===== src/rtl/muldiv_sequencer.sv =====
`default_nettype none
// ============================================================================
//  Module      : muldiv_sequencer
//  Description : Iterative multiply/divide sequencer for the EX-stage ALU.
//                Executes MUL, MULH(U), DIV(U), REM(U) with one shift-add or
//                restoring-divide step per cycle, stalling the pipeline while
//                busy.
//  Revision    : 1.0 - initial release
// ============================================================================
module muldiv_sequencer #(
    parameter int XLEN      = 32,
    parameter int CNT_W     = 6,
    parameter int EARLY_OUT = 1
) (
    input  logic            clk,
    input  logic            rst_n,
    input  logic            start,
    input  logic [1:0]      op,
    input  logic            is_unsigned,
    input  logic            flush,
    input  logic [XLEN-1:0] operand_a,
    input  logic [XLEN-1:0] operand_b,
    output logic            stall,
    output logic            busy,
    output logic            done,
    output logic [XLEN-1:0] result
);

    typedef enum logic [1:0] {
        S_IDLE = 2'd0,
        S_RUN  = 2'd1,
        S_FIX  = 2'd2,
        S_DONE = 2'd3
    } state_t;

    localparam logic [CNT_W-1:0] c_cnt_init = CNT_W'(XLEN - 1);
    localparam logic [CNT_W-1:0] c_cnt_one  = CNT_W'(1);

    state_t              r_state;
    state_t              w_next;
    logic [CNT_W-1:0]    r_cnt;
    logic [1:0]          r_op;
    logic                r_sa;
    logic                r_sb;
    logic                r_dz;
    logic [XLEN-1:0]     r_opnd;      // multiplicand or divisor magnitude
    logic [2*XLEN-1:0]   r_acc;       // {hi/rem, lo/multiplier/quotient}

    logic                w_accept;
    logic                w_sa;
    logic                w_sb;
    logic [XLEN-1:0]     w_abs_a;
    logic [XLEN-1:0]     w_abs_b;
    logic                w_b_zero;
    logic                w_ovf;
    logic                w_special;
    logic                w_early;
    logic [XLEN-1:0]     w_special_res;

    logic [XLEN-1:0]     w_addend;
    logic [XLEN:0]       w_msum;
    logic [XLEN:0]       w_shift;
    logic [XLEN:0]       w_diff;
    logic                w_ge;
    logic [XLEN-1:0]     w_rem_new;
    logic [2*XLEN-1:0]   w_acc_step;

    logic [2*XLEN-1:0]   w_prod;
    logic [XLEN-1:0]     w_quo;
    logic [XLEN-1:0]     w_rem;
    logic [XLEN-1:0]     w_fix_res;

    // Operand conditioning at acceptance: magnitudes, signs and special cases
    always_comb begin
        w_accept      = (r_state == S_IDLE) && start && !flush;
        w_sa          = !is_unsigned && operand_a[XLEN-1];
        w_sb          = !is_unsigned && operand_b[XLEN-1];
        w_abs_a       = w_sa ? -operand_a : operand_a;
        w_abs_b       = w_sb ? -operand_b : operand_b;
        w_b_zero      = (operand_b == '0);
        // Most-negative dividend over -1 cannot be represented as a quotient
        w_ovf         = w_sa && (operand_a[XLEN-2:0] == '0) && (&operand_b);
        w_special     = op[1] && (w_b_zero || w_ovf);
        w_early       = (EARLY_OUT != 0) && w_special;
        w_special_res = '0;
        if (w_b_zero) begin
            w_special_res = op[0] ? operand_a : '1;
        end else if (w_ovf) begin
            w_special_res = op[0] ? '0 : operand_a;
        end
    end

    // One iteration: shift-add for multiply, restoring step for divide
    always_comb begin
        w_addend   = r_acc[0] ? r_opnd : '0;
        w_msum     = {1'b0, r_acc[2*XLEN-1:XLEN]} + {1'b0, w_addend};
        w_shift    = {r_acc[2*XLEN-1:XLEN], r_acc[XLEN-1]};
        w_diff     = w_shift - {1'b0, r_opnd};
        w_ge       = (w_shift >= {1'b0, r_opnd});
        w_rem_new  = w_ge ? w_diff[XLEN-1:0] : w_shift[XLEN-1:0];
        w_acc_step = {w_msum, r_acc[XLEN-1:1]};
        if (r_op[1]) begin
            w_acc_step = {w_rem_new, r_acc[XLEN-2:0], w_ge};
        end
    end

    // Sign correction and result selection applied in FIX
    always_comb begin
        w_prod    = (r_sa ^ r_sb) ? -r_acc : r_acc;
        w_quo     = r_acc[XLEN-1:0];
        w_rem     = r_acc[2*XLEN-1:XLEN];
        w_fix_res = '0;
        case (r_op)
            2'b00:   w_fix_res = w_prod[XLEN-1:0];
            2'b01:   w_fix_res = w_prod[2*XLEN-1:XLEN];
            2'b10:   w_fix_res = r_dz ? '1 : ((r_sa ^ r_sb) ? -w_quo : w_quo);
            default: w_fix_res = r_sa ? -w_rem : w_rem;
        endcase
    end

    // State register
    always_ff @(posedge clk or negedge rst_n) begin
        if (!rst_n) begin
            r_state <= S_IDLE;
        end else begin
            r_state <= w_next;
        end
    end

    // Next-state logic; flush returns to IDLE from anywhere
    always_comb begin
        w_next = r_state;
        case (r_state)
            S_IDLE: begin
                if (w_accept) begin
                    w_next = w_early ? S_DONE : S_RUN;
                end
            end
            S_RUN: begin
                if (r_cnt == '0) begin
                    w_next = S_FIX;
                end
            end
            S_FIX:   w_next = S_DONE;
            default: w_next = S_IDLE;
        endcase
        if (flush) begin
            w_next = S_IDLE;
        end
    end

    // Datapath: latch operands at acceptance, iterate in RUN, register in FIX
    always_ff @(posedge clk or negedge rst_n) begin
        if (!rst_n) begin
            r_cnt  <= '0;
            r_op   <= '0;
            r_sa   <= 1'b0;
            r_sb   <= 1'b0;
            r_dz   <= 1'b0;
            r_opnd <= '0;
            r_acc  <= '0;
            result <= '0;
        end else if (w_accept) begin
            r_cnt  <= c_cnt_init;
            r_op   <= op;
            r_sa   <= w_sa;
            r_sb   <= w_sb;
            r_dz   <= w_b_zero;
            if (op[1]) begin
                r_opnd <= w_abs_b;
                r_acc  <= {{XLEN{1'b0}}, w_abs_a};
            end else begin
                r_opnd <= w_abs_a;
                r_acc  <= {{XLEN{1'b0}}, w_abs_b};
            end
            if (w_early) begin
                result <= w_special_res;
            end
        end else if ((r_state == S_RUN) && !flush) begin
            r_acc <= w_acc_step;
            r_cnt <= r_cnt - c_cnt_one;
        end else if ((r_state == S_FIX) && !flush) begin
            result <= w_fix_res;
        end
    end

    // Status outputs; stall drops combinationally on flush
    always_comb begin
        busy  = (r_state == S_RUN) || (r_state == S_FIX);
        done  = (r_state == S_DONE);
        stall = w_accept || (busy && !flush);
    end

endmodule
`default_nettype wire


===== config.mk =====
export PLATFORM = ihp-sg13g2
export DESIGN_NAME = muldiv_sequencer
export DESIGN_NICKNAME = d
export VERILOG_FILES = /design/src/rtl/muldiv_sequencer.sv
export SDC_FILE = /design/constraint.sdc
export NUM_CORES = 1
export LEC_CHECK = 0
export BUFFER_PORTS_ARGS = -buffer_cell sg13g2_buf_4
export CAP_MARGIN = 20
export CORE_ASPECT_RATIO = 0.9
export CORE_MARGIN = 20
export CORE_UTILIZATION = 51
export CTS_CLUSTER_DIAMETER = 50
export DETAILED_ROUTE_END_ITERATION = 8
export PLACE_DENSITY_LB_ADDON = 0.2
export SLEW_MARGIN = 0
export SYNTH_ARGS = -nofsm -noshare
export SYNTH_HDL_FRONTEND = slang
export SYNTH_SLANG_ARGS = --single-unit

===== constraint.sdc =====
create_clock -name clk -period 5.9 [get_ports clk]
set_input_delay 0.885 -clock clk [delete_from_list [all_inputs] [get_ports clk]]
set_output_delay 0.885 -clock clk [all_outputs]
set_load 0.02 [all_outputs]

### Word level (Yosys, flattened, before mapping)

Cells that the tools add are included.

| operators by class | value |
|---|---|
| add/subtract/negate cells | 8 |
| order comparisons | 1 |
| eq/ne operators | 9 |
| multiplexer cells | 29 |
| bitwise gates (word level) | 1 |
| reductions and logical operators | 25 |

Operators with widths:

| operator | number |
|---|---|
| two-way mux 32 bit | 17 |
| two-way mux 64 bit | 4 |
| negator 32 bit | 4 |
| case mux 32 bit (3 select lines) | 1 |
| negator 64 bit | 1 |
| adder 32 x 32 -> 33 bit | 1 |
| greater-or-equal comparator 33 x 32 -> 1 bit | 1 |
| zero test 32 bit | 1 |
| AND reduction 32 bit | 1 |
| subtractor 32 bit | 1 |
| zero test 31 bit | 1 |
| two-way mux 6 bit | 2 |
| logical AND 1 bit | 10 |
| two-way mux 2 bit | 4 |
| == test 2 bit, second input constant | 3 |
| zero test 6 bit | 1 |
| != test 3 bit, second input constant | 2 |
| case mux 2 bit (3 select lines) | 1 |
| subtractor 6 x 1 -> 6 bit, second input constant | 1 |
| == test 2 x 1 -> 1 bit, second input constant | 2 |
| zero test 2 bit | 2 |
| nonzero test 2 bit | 2 |
| logical OR 1 bit | 3 |
| AND reduction 3 bit | 1 |
| other kinds (5) | 6 |

| word-level totals | value |
|---|---|
| bits in registers | 141 |
| input bits | 71 |
| logic and storage cells | 82 |

### Longest topological paths before layout

Gate-level depths: netlist (run 1).

| logic depth | value |
|---|---|
| depth after elaboration | 10 |
| gate-level depth with buffers | 21 |
| gate-level depth less buffers | 13 |

### Worst setup path after synthesis (run 1)

Ideal clock, no wire load.

| timing path | value |
|---|---|
| path kind | input-to-reg |
| from | input port operand_b[0] |
| to | register result[0] |
| arrival time | 3.029 ns |
| path slack | 2.749 ns |
| stages | 20 |
| buffers on the path | 8 |
| cells stage by stage | buf_4 or4_1 buf_4 nor4_2 nand3b_1 buf_2 nor4_2 and3_1 buf_4 nand3b_1 buf_2 or4_1 buf_4 nor4_2 o21ai_1 nand2b_2 and2_1 buf_8 buf_8 mux2_1 |

| between the ends | value |
|---|---|
| longest elaborated chain between the ends | 6 |
| elaborated cells on any way between the ends | 11 |

RTL lines:

| element | line | source |
|---|---|---|
| from (decl) | 22 | `input logic [XLEN-1:0] operand_b,` |
| AND reduction 32 bit | 82 | `w_ovf = w_sa && (operand_a[XLEN-2:0] == '0) && (&operand_b);` |
| logical AND 1 bit | 82 |  |
| two-way mux 32 bit / logical OR 1 bit (equally long branches) | 88, 83 |  |
| two-way mux 32 bit / logical AND 1 bit (equally long branches) | 86, 83 |  |
| two-way mux 32 bit / != test 2 x 1 -> 1 bit (equally long branches) | - |  |
| two-way mux 32 bit / AND reduction 3 bit (equally long branches) | - |  |
| to (signal assigned) | 177 | `result <= w_special_res;` |
| to (signal assigned) | 183 | `result <= w_fix_res;` |
| to (decl) | 26 | `output logic [XLEN-1:0] result` |

Parallel ways exist; a longest one is shown, timed or not. The select of a mux whose other input is x is not followed.
A chain may end at the register's enable or synchronous reset.

### Worst setup path in the final report (run 1)

| timing path | value |
|---|---|
| from | input port operand_b[1] |
| to | register result[20] |

The elaborated chain is that of the path after synthesis.

==> results of run 1 <==
[critical path: stages]
cell      delay [ps]
buf_4             70
or4_1            270
nor4_2           230
nand3b_1         240
nor4_2           200
and3_1           250
nand3b_1         170
or4_1            260
nor4_2           300
o21ai_1          150
nand2b_2          50
and2_1           190
buf_1            180
buf_1            150
buf_1            190
buf_1            220
nor2_1            90
a21oi_2           60
[per-stage QoR]
step,instances,setup WS (ps),utilization
2_1_floorplan,2417,2750,-
3_3_place_gp,2423,1810,0.525
3_5_place_dp,2423,1670,0.525
4_1_cts,2485,2060,0.553
5_1_grt,2485,1830,0.553
6_report,2485,1990,0.553
[registers in the layout (all words and copies together) (netlist names)]
name	cells
result	32
r_op	2
r_opnd	32
r_sb	1
r_state	2
r_sa	1
r_dz	1
r_acc	64
r_cnt	6
[final timing paths]
path | from | endpoint | slack (ps) | depth (start not counted)
max | operand_b[1] | result[20] | 1990 | 18
min | r_opnd[9] | r_opnd[9] | 280 | 2
max reg2reg | r_acc[31] | r_acc[36] | 2290 | 16
min reg2reg | r_opnd[9] | r_opnd[9] | 280 | 2
max in group asynchronous | rst_n | r_acc[12] | 4010 | 6
min in group asynchronous | rst_n | r_acc[46] | 750 | 1
[where the power goes]
group	switching [W]	internal (W)
logic	0.00136	0.000876
registers	0.000187	0.00153
clock network	0.000388	0.000811
[metal layers]
metal	wire length (µm)	vias up	share of wire	GRT usage
Metal5	172	-	0.0024	0.000486
Metal4	3740	19	0.052	0.00757
Metal3	35600	540	0.49	0.213
Metal2	33000	7701	0.45	0.271
Metal1	-	8347	-	-
[cells by family after synthesis]
| group | after synthesis | synth area share |
|---|---|---|
| AND/OR/NAND/NOR | 887 | 0.264 |
| AO/OA/AOI/OAI | 695 | 0.239 |
| buffers and inverters | 406 | 0.112 |
| XOR/XNOR | 259 | 0.130 |
| flip-flops | 141 | 0.238 |
| multiplexers | 29 | 0.0182 |
[synthesized netlist by cell type (all sizes together)]
cell,n,area [µm²]
a21o,26,330
a21oi,245,2340
a221oi,50,726
a22oi,73,792
and2,50,454
and3,9,114
and4,4,58.1
buf,341,2880
dfrbpq,141,6910
inv,65,354
mux2,29,526
nand2,238,1730
nand2b,68,622
nand3,39,354
nand3b,9,114
nand4,22,240
nor2,226,1640
nor2b,73,662
nor3,47,441
nor4,37,490
o21ai,301,2730
or2,35,318
or3,16,203
or4,14,203
xnor2,203,2950
xor2,56,813
[final cells by class]
cell class | count | area, µm²
multi-input combinational | 1870 | 18800
clock buffer | 49 | 1500
inverter | 65 | 354
sequential | 141 | 6910
clock inverter | 13 | 70.8
timing repair buffer | 347 | 3280
fill | 3268 | 25000
==> metrics, run 1 <==
commonest cells after routing, fill and taps aside o21ai_1, buf_1, nand2_1, nor2_1, a21oi_1; clk sinks approximately 140; Clock transition at path regs 30 ps; Post-CTS Resized 0; All-Layer GR Usage 0.121; worst hold path type register to register; average wire per standard cell 29.2 µm; # DRC 0; Cell Area, Placed roughly 0.029 mm²; Final Cell Area around 0.031 mm²; vias in the first global route about 16000; I/O Pins ~110; Ant. Diodes 0; initial core utilization 0.518; Slew HR 0.774; Setup Skew between 15 and 20 ps; sequential fraction of the synthesis area 0.238; Max FO, Critical Path 8; hold_buf cts 0; vias per cell 6.68; initial antenna violation count 0; Worst Path Required between 6000 and 7000 ps; overall routed net length about 72000 µm; die area ~0.078 mm²; shortest period the worst path allows slightly below 4000 ps; Chip Height 266 µm; DR iter-0 viols approximately 1100; TritonRoute pass-1 iters 5; first-pass GRT wire length around 110000 µm; largest net degree at the start of global routing 17; Avg Cell Area, Syn about 12 µm²; Max Cap Viol 0; clock latency on the worst-skew pair 380 ps; status complete, but fails checks; Yosys reg bits 141; f_max 256 MHz; TNS Setup 0 ps; final antenna-violating net count 0; Crit Path Category primary input to register; CTS buffer count about 50; CTS tree built; failing checks fanout limit; Area Growth Syn to Fin 6.82%; Final Slew Violations 0; commonest non-fill, non-tap cell in the layout o21ai_1; CP endpoint kind register; Nets 2545; max-fanout violation count 1; input/output buffers ~110; Setup Fix Bufs, Post-CTS 0; Gate Count Post-Synth approximately 2400; Static Leak approximately 1700 nW; syn nets between 2000 and 2500; CTS root buf buf_8; total design power approximately 0.0052 W; hpwl dp just under 60000 µm; synthesized area 0.0290 mm²; final setup violating endpoints 0; num rows roughly 60; Distinct cells, synth 35; crit start category primary input; Hold Vio Cnt, Final 0; die width 291 µm; Max rail drop VDD roughly 5.4 mV; via count of the routed design about 17000; YS warnings 1; pwr/cell area between 150 and 200 mW/mm²; grt ovf 0; tap cells 0; GP Congestion between 0.5 and 0.6; Core ar. between 0.05 and 0.06 mm²; share of cells above drive strength 1 0.0753; H-tree Lvls 5; Max clock buf depth 3; arrival time worst endpoint ~4200 ps; worst hold slack between 200 and 300 ps; crit share post-route 0.662; RSZ-0062 raised after global routing no; Worst Tran Pin Value around 570 ps
Note: power is estimated with default switching activity, not from simulation.
==> run 2, diff against run 1 <==
==> constraint.sdc (replaced) <==
create_clock -name clk -period 3.3 [get_ports clk]
set_input_delay 0.495 -clock clk [delete_from_list [all_inputs] [get_ports clk]]
set_output_delay 0.495 -clock clk [all_outputs]
set_load 0.02 [all_outputs]
==> metrics, run 2 (same netlist as run 1, synthesis figures left out) <==
status complete, but fails checks; failing checks fanout limit; first-pass GRT wire length 113000 µm (+2.9%); hpwl dp 61700 µm (+3.9%); CTS buffer count 49 (unchanged); TNS Setup 0 ps (unchanged); Max Cap Viol 0 (unchanged); share of cells above drive strength 1 0.0787 (+0.00348); commonest cells after routing, fill and taps aside o21ai_1, buf_1, nand2_1, nor2_1, a21oi_1; CP endpoint kind register; All-Layer GR Usage 0.126 (+0.00420); final antenna-violating net count 0 (unchanged); vias in the first global route 16400 (+1.2%); clock latency on the worst-skew pair 380 ps (about the same); num rows 59 (unchanged); final cell count without fillers 2515 (+1.2%); Worst Reg-to-Reg Cells 15 (-1); Worst Tran Pin Value 496 ps (-70.7 ps); Critical path destination r_acc[33]; DR iter-0 viols 1230 (+7.3%); crit start category register; pwr/cell area 296 mW/mm² (+78%); I/O Pins 106 (unchanged); Metal2 Wirelength 34300 µm (+3.9%); Top reg by flops r_acc; Max FO, Critical Path 8 (unchanged); Clock transition at path regs 30 ps (about the same); Setup Skew 9.08 ps (-6.69 ps); clk sinks 141 (unchanged); input/output buffers 105 (unchanged); die width 291 µm (unchanged); shortest period the worst path allows a little over 3000 ps; CTS tree built; Crit Path Category register to register; Setup WS pre-CTS 163 ps (-1510 ps); Static Leak 1710 nW (-0.87%); worst hold slack 269 ps (-12.3 ps); initial core utilization 0.518 (unchanged); GP Congestion 0.562 (+0.41%); Slew HR 0.802 (+0.0282); Final Cell Area 0.0312 mm² (+0.85%); Cell Area, Placed 0.0296 mm² (+0.80%); H-tree Lvls 5 (unchanged); Top Registers r_acc (64), r_opnd (32), result (32); worst hold path type primary input to register; TritonRoute pass-1 iters 4 (-1); largest net degree at the start of global routing 17 (unchanged); Hold Vio Cnt, Final 0 (unchanged); f_max about 330 MHz; Nets 2575 (+1.2%); via count of the routed design 17000 (+2.1%); tap cells 0 (unchanged); Max rail drop VDD 7.17 mV (+32%); average wire per standard cell 29.9 µm (+2.4%); grt ovf 0 (unchanged); Largest register FFs 64 (unchanged); Metal3 wire length 36100 µm (+1.3%); Placed Cells 2450 (+1.1%); final setup violating endpoints 0 (unchanged); max-fanout violation count 1 (unchanged); WL Metal4 4720 µm (+26%); Final Slew Violations 0 (unchanged); Post-CTS Resized 0 (unchanged); worst reg2reg path startpoint r_opnd[0]; arrival time worst endpoint 3290 ps (-870 ps); # DRC 0 (unchanged); crit share post-route 0.925; Worst Hold Launch flush; reg-to-reg slack, setup 250 ps (-2040 ps); RR Endpoint r_acc[33]; Max clock buf depth 3 (unchanged); overall routed net length 75100 µm (+3.7%); Chip Height 266 µm (unchanged); vias per cell 6.74 (+0.89%); CTS root buf buf_8; Worst Setup SP r_opnd[0]; RSZ-0062 raised after global routing no; final worst setup slack 247 ps (-1750 ps); commonest non-fill, non-tap cell in the layout o21ai_1; initial antenna violation count 0 (unchanged); Core ar. 0.0560 mm² (unchanged); Worst Path Required 3540 ps (-2620 ps); die area 0.0775 mm² (unchanged); Area Growth Syn to Fin 7.72%; Ant. Diodes 0 (unchanged)
## run 2: changes by cell type in the layout (fill, tap and decap cells not counted)
cell | previous run | this run
buf_8 | 33 | 34
buf_1 | 242 | 261
buf_4 | 105 | 107
buf_2 | 0 | 8
## run 2: where the power goes
| part | total [W] | switching (W) | internal (W) |
|---|---|---|---|
| Sequential | 0.00308 | 0.000350 | 0.00273 |
| Combinational | 0.00398 | 0.00239 | 0.00159 |
| Clock | 0.00217 | 0.000717 | 0.00145 |
## run 2: worst max-delay path, cell delays in order, from the launching register on
cell	delay [ps]
dfrbpq_1	270
nand2b_1	170
a221oi_1	170
a221oi_1	230
a221oi_1	340
a21o_1	220
nand4_1	220
a21oi_2	160
a21oi_1	120
nor4_2	240
or3_1	220
buf_8	120
buf_2	140
nor2_1	80
xnor2_1	100
o21ai_1	100
## run 2: per-layer routing
| metal | part of all wire | up-vias | track usage |
|---|---|---|---|
| Metal4 | 0.063 | 9 | 0.00785 |
| Metal3 | 0.48 | 682 | 0.216 |
| Metal2 | 0.46 | 7853 | 0.287 |
| Metal5 | 0.0012 | - | 0 |
| Metal1 | - | 8413 | - |
## run 2: worst min-delay path by stage
stage	end	slack (ps)	cells after the start
after floorplan	r_cnt[5]	300	2
after global placement	r_opnd[10]	290	2
after detailed placement	r_acc[63]	290	2
after CTS	r_state[0]	220	2
after global routing	r_state[0]	220	2
final	r_state[1]	270	2
## run 2: repair_timing
item	in CTS	in global routing
endpoints found under the setup margin	0	2
hold buffers	0	0
setup buffers	0	3
## run 2: layout make-up
class	count	area, µm²
fill	3260	24800
multi-input combinational	1870	18800
sequential	141	6910
timing repair buffer	377	3540
clock buffer	49	1500
inverter	65	354
clock inverter	13	70.8
## run 2: stage by stage
stage	power (W)	utilization
finish	0.00923	0.558
global route	0.00973	0.558
CTS	0.00914	0.557
detailed placement	0.00697	0.529
global placement	0.00690	0.529
floorplan	0.00612	-
==> run 3, diff against run 2 <==
==> constraint.sdc (replaced) <==
create_clock -name clk -period 2.9 [get_ports clk]
set_input_delay 0.435 -clock clk [delete_from_list [all_inputs] [get_ports clk]]
set_output_delay 0.435 -clock clk [all_outputs]
set_load 0.02 [all_outputs]
==> metrics, run 3 (same netlist as run 1, synthesis figures left out) <==
status complete, but fails checks; failing checks fanout limit; final antenna-violating net count 0 (unchanged); max-fanout violation count 1 (unchanged); die area 0.0775 mm² (unchanged); die width 291 µm (unchanged); CP endpoint kind register; fill count 3210 (-1.5%); Area Growth Syn to Fin 8.54%; Finished Core Util 0.562 (+0.00421); CTS root buf buf_8; Crit Path Category register to register; input/output buffers 105 (unchanged); worst hold slack 196 ps (-73.4 ps); vias per cell 6.83 (+1.3%); Top reg by flops r_acc; Placed Cells 2469 (+0.78%); share of cells above drive strength 1 0.0817 (+0.00293); Metal2 Wirelength 34500 µm (+0.62%); Worst Path Required 3140 ps (-400 ps); TritonRoute pass-1 iters 5 (+1); final cell count without fillers 2535 (+0.80%); RSZ-0062 raised after global routing no; total design power 0.0106 W (+15%); worst hold path type primary input to register; Metal3 wire length 36100 µm (+0.19%); GP Congestion 0.558 (-0.80%); largest net degree at the start of global routing 17 (unchanged); hold_buf cts 0 (unchanged); Static Leak 1700 nW (-0.46%); CTS buffer count 49 (unchanged); crit start category register; Max FO, Critical Path 8 (unchanged); commonest cells after routing, fill and taps aside o21ai_1, buf_1, nand2_1, nor2_1, a21oi_1; vias in the first global route 16600 (+1.1%); tap cells 0 (unchanged); Core ar. 0.0560 mm² (unchanged); shortest period the worst path allows 2730 ps (-327 ps); CTS tree built; Largest register FFs 64 (unchanged); Max Cap Viol 0 (unchanged); Hold Vio Cnt, Final 0 (unchanged); final setup violating endpoints 0 (unchanged); Max rail drop VDD 13.8 mV (+92%); Nets 2595 (+0.78%); initial core utilization 0.518 (unchanged); num rows 59 (unchanged); Setup Skew 11.5 ps (+2.39 ps); arrival time worst endpoint 2970 ps (-320 ps); clk sinks 141 (unchanged); Top Registers r_acc (64), r_opnd (32), result (32); via count of the routed design 17300 (+2.1%); Slew HR 0.771 (-0.0308); # DRC 0 (unchanged); Worst Tran Pin Value 574 ps (+77.1 ps); commonest non-fill, non-tap cell in the layout o21ai_1; first-pass GRT wire length 115000 µm (+1.8%); DR iter-0 viols 1250 (+1.6%); clock latency on the worst-skew pair 380 ps (about the same); I/O Pins 106 (unchanged); pwr/cell area 337 mW/mm² (+14%); TNS Setup 0 ps (unchanged); f_max 367 MHz (+12%); hpwl dp 62700 µm (+1.5%); Final Slew Violations 0 (unchanged); All-Layer GR Usage 0.128 (+0.00248); WL Metal4 5500 µm (+16%); H-tree Lvls 5 (unchanged); Max clock buf depth 3 (unchanged); average wire per standard cell 30.1 µm (+0.70%); Ant. Diodes 0 (unchanged); initial antenna violation count 0 (unchanged); crit share post-route 0.940 (+0.0147); overall routed net length 76300 µm (+1.5%); grt ovf 0 (unchanged); Chip Height 266 µm (unchanged); Clock transition at path regs 30 ps (about the same)
[run 3: critical path, stage by stage (launching register included)]
cell and delay (ps):
dfrbpq_1 240, buf_2 160, buf_2 150, buf_2 140, nand2_1 70, xor2_1 130
nor4_1 330, nand2_1 170, o21ai_1 220, a221oi_1 200, a22oi_1 120, nand3b_1 90
buf_4 110, nor4_1 50, nor4_1 220, xnor2_1 110, o21ai_1 90
[run 3: final timing paths]
check | startpoint | to | slack [ps] | cells after the start
max | r_acc[0] | r_acc[61] | 170 | 16
min | flush | r_state[0] | 200 | 2
max reg2reg | r_acc[0] | r_acc[61] | 170 | 16
min reg2reg | r_opnd[18] | r_opnd[18] | 300 | 2
max in group asynchronous | rst_n | r_acc[22] | 1820 | 4
min in group asynchronous | rst_n | result[26] | 300 | 1
[run 3: report_power, final]
group	internal [W]	switching [W]
logic	0.00187	0.00276
registers	0.00311	0.000406
clock network	0.00165	0.000800
total	0.00663	0.00397
[run 3: what timing repair did]
action / in CTS / in global routing
setup buffers: 0 / 4
endpoints found under the setup margin: 0 / 4
hold endpoints to repair: 0 / 0
gates resized for setup: 0 / 3
[run 3: cell type report]
type | instances | area, µm² | share of cell area
multi-input combinational | 1870 | 18900 | 0.599
sequential | 141 | 6910 | 0.220
timing repair buffer | 397 | 3770 | 0.120
clock buffer | 49 | 1500 | 0.0478
inverter | 65 | 354 | 0.0112
clock inverter | 13 | 70.8 | 0.00225
[run 3: layer usage]
| layer | track usage | vias to the layer above | share of wire |
|---|---|---|---|
| Metal5 | 0 | - | 0.0021 |
| Metal4 | 0.00751 | 19 | 0.072 |
| Metal3 | 0.219 | 798 | 0.47 |
| Metal2 | 0.295 | 8028 | 0.45 |
| Metal1 | - | 8463 | - |
[run 3: stage by stage]
stage               setup WS (ps)  cell area [µm²]
global placement             81.4            29800
CTS                           164            31400
finish                        174            31500
global route                0.917            31500
floorplan                     199            29000
detailed placement          -47.5            29800
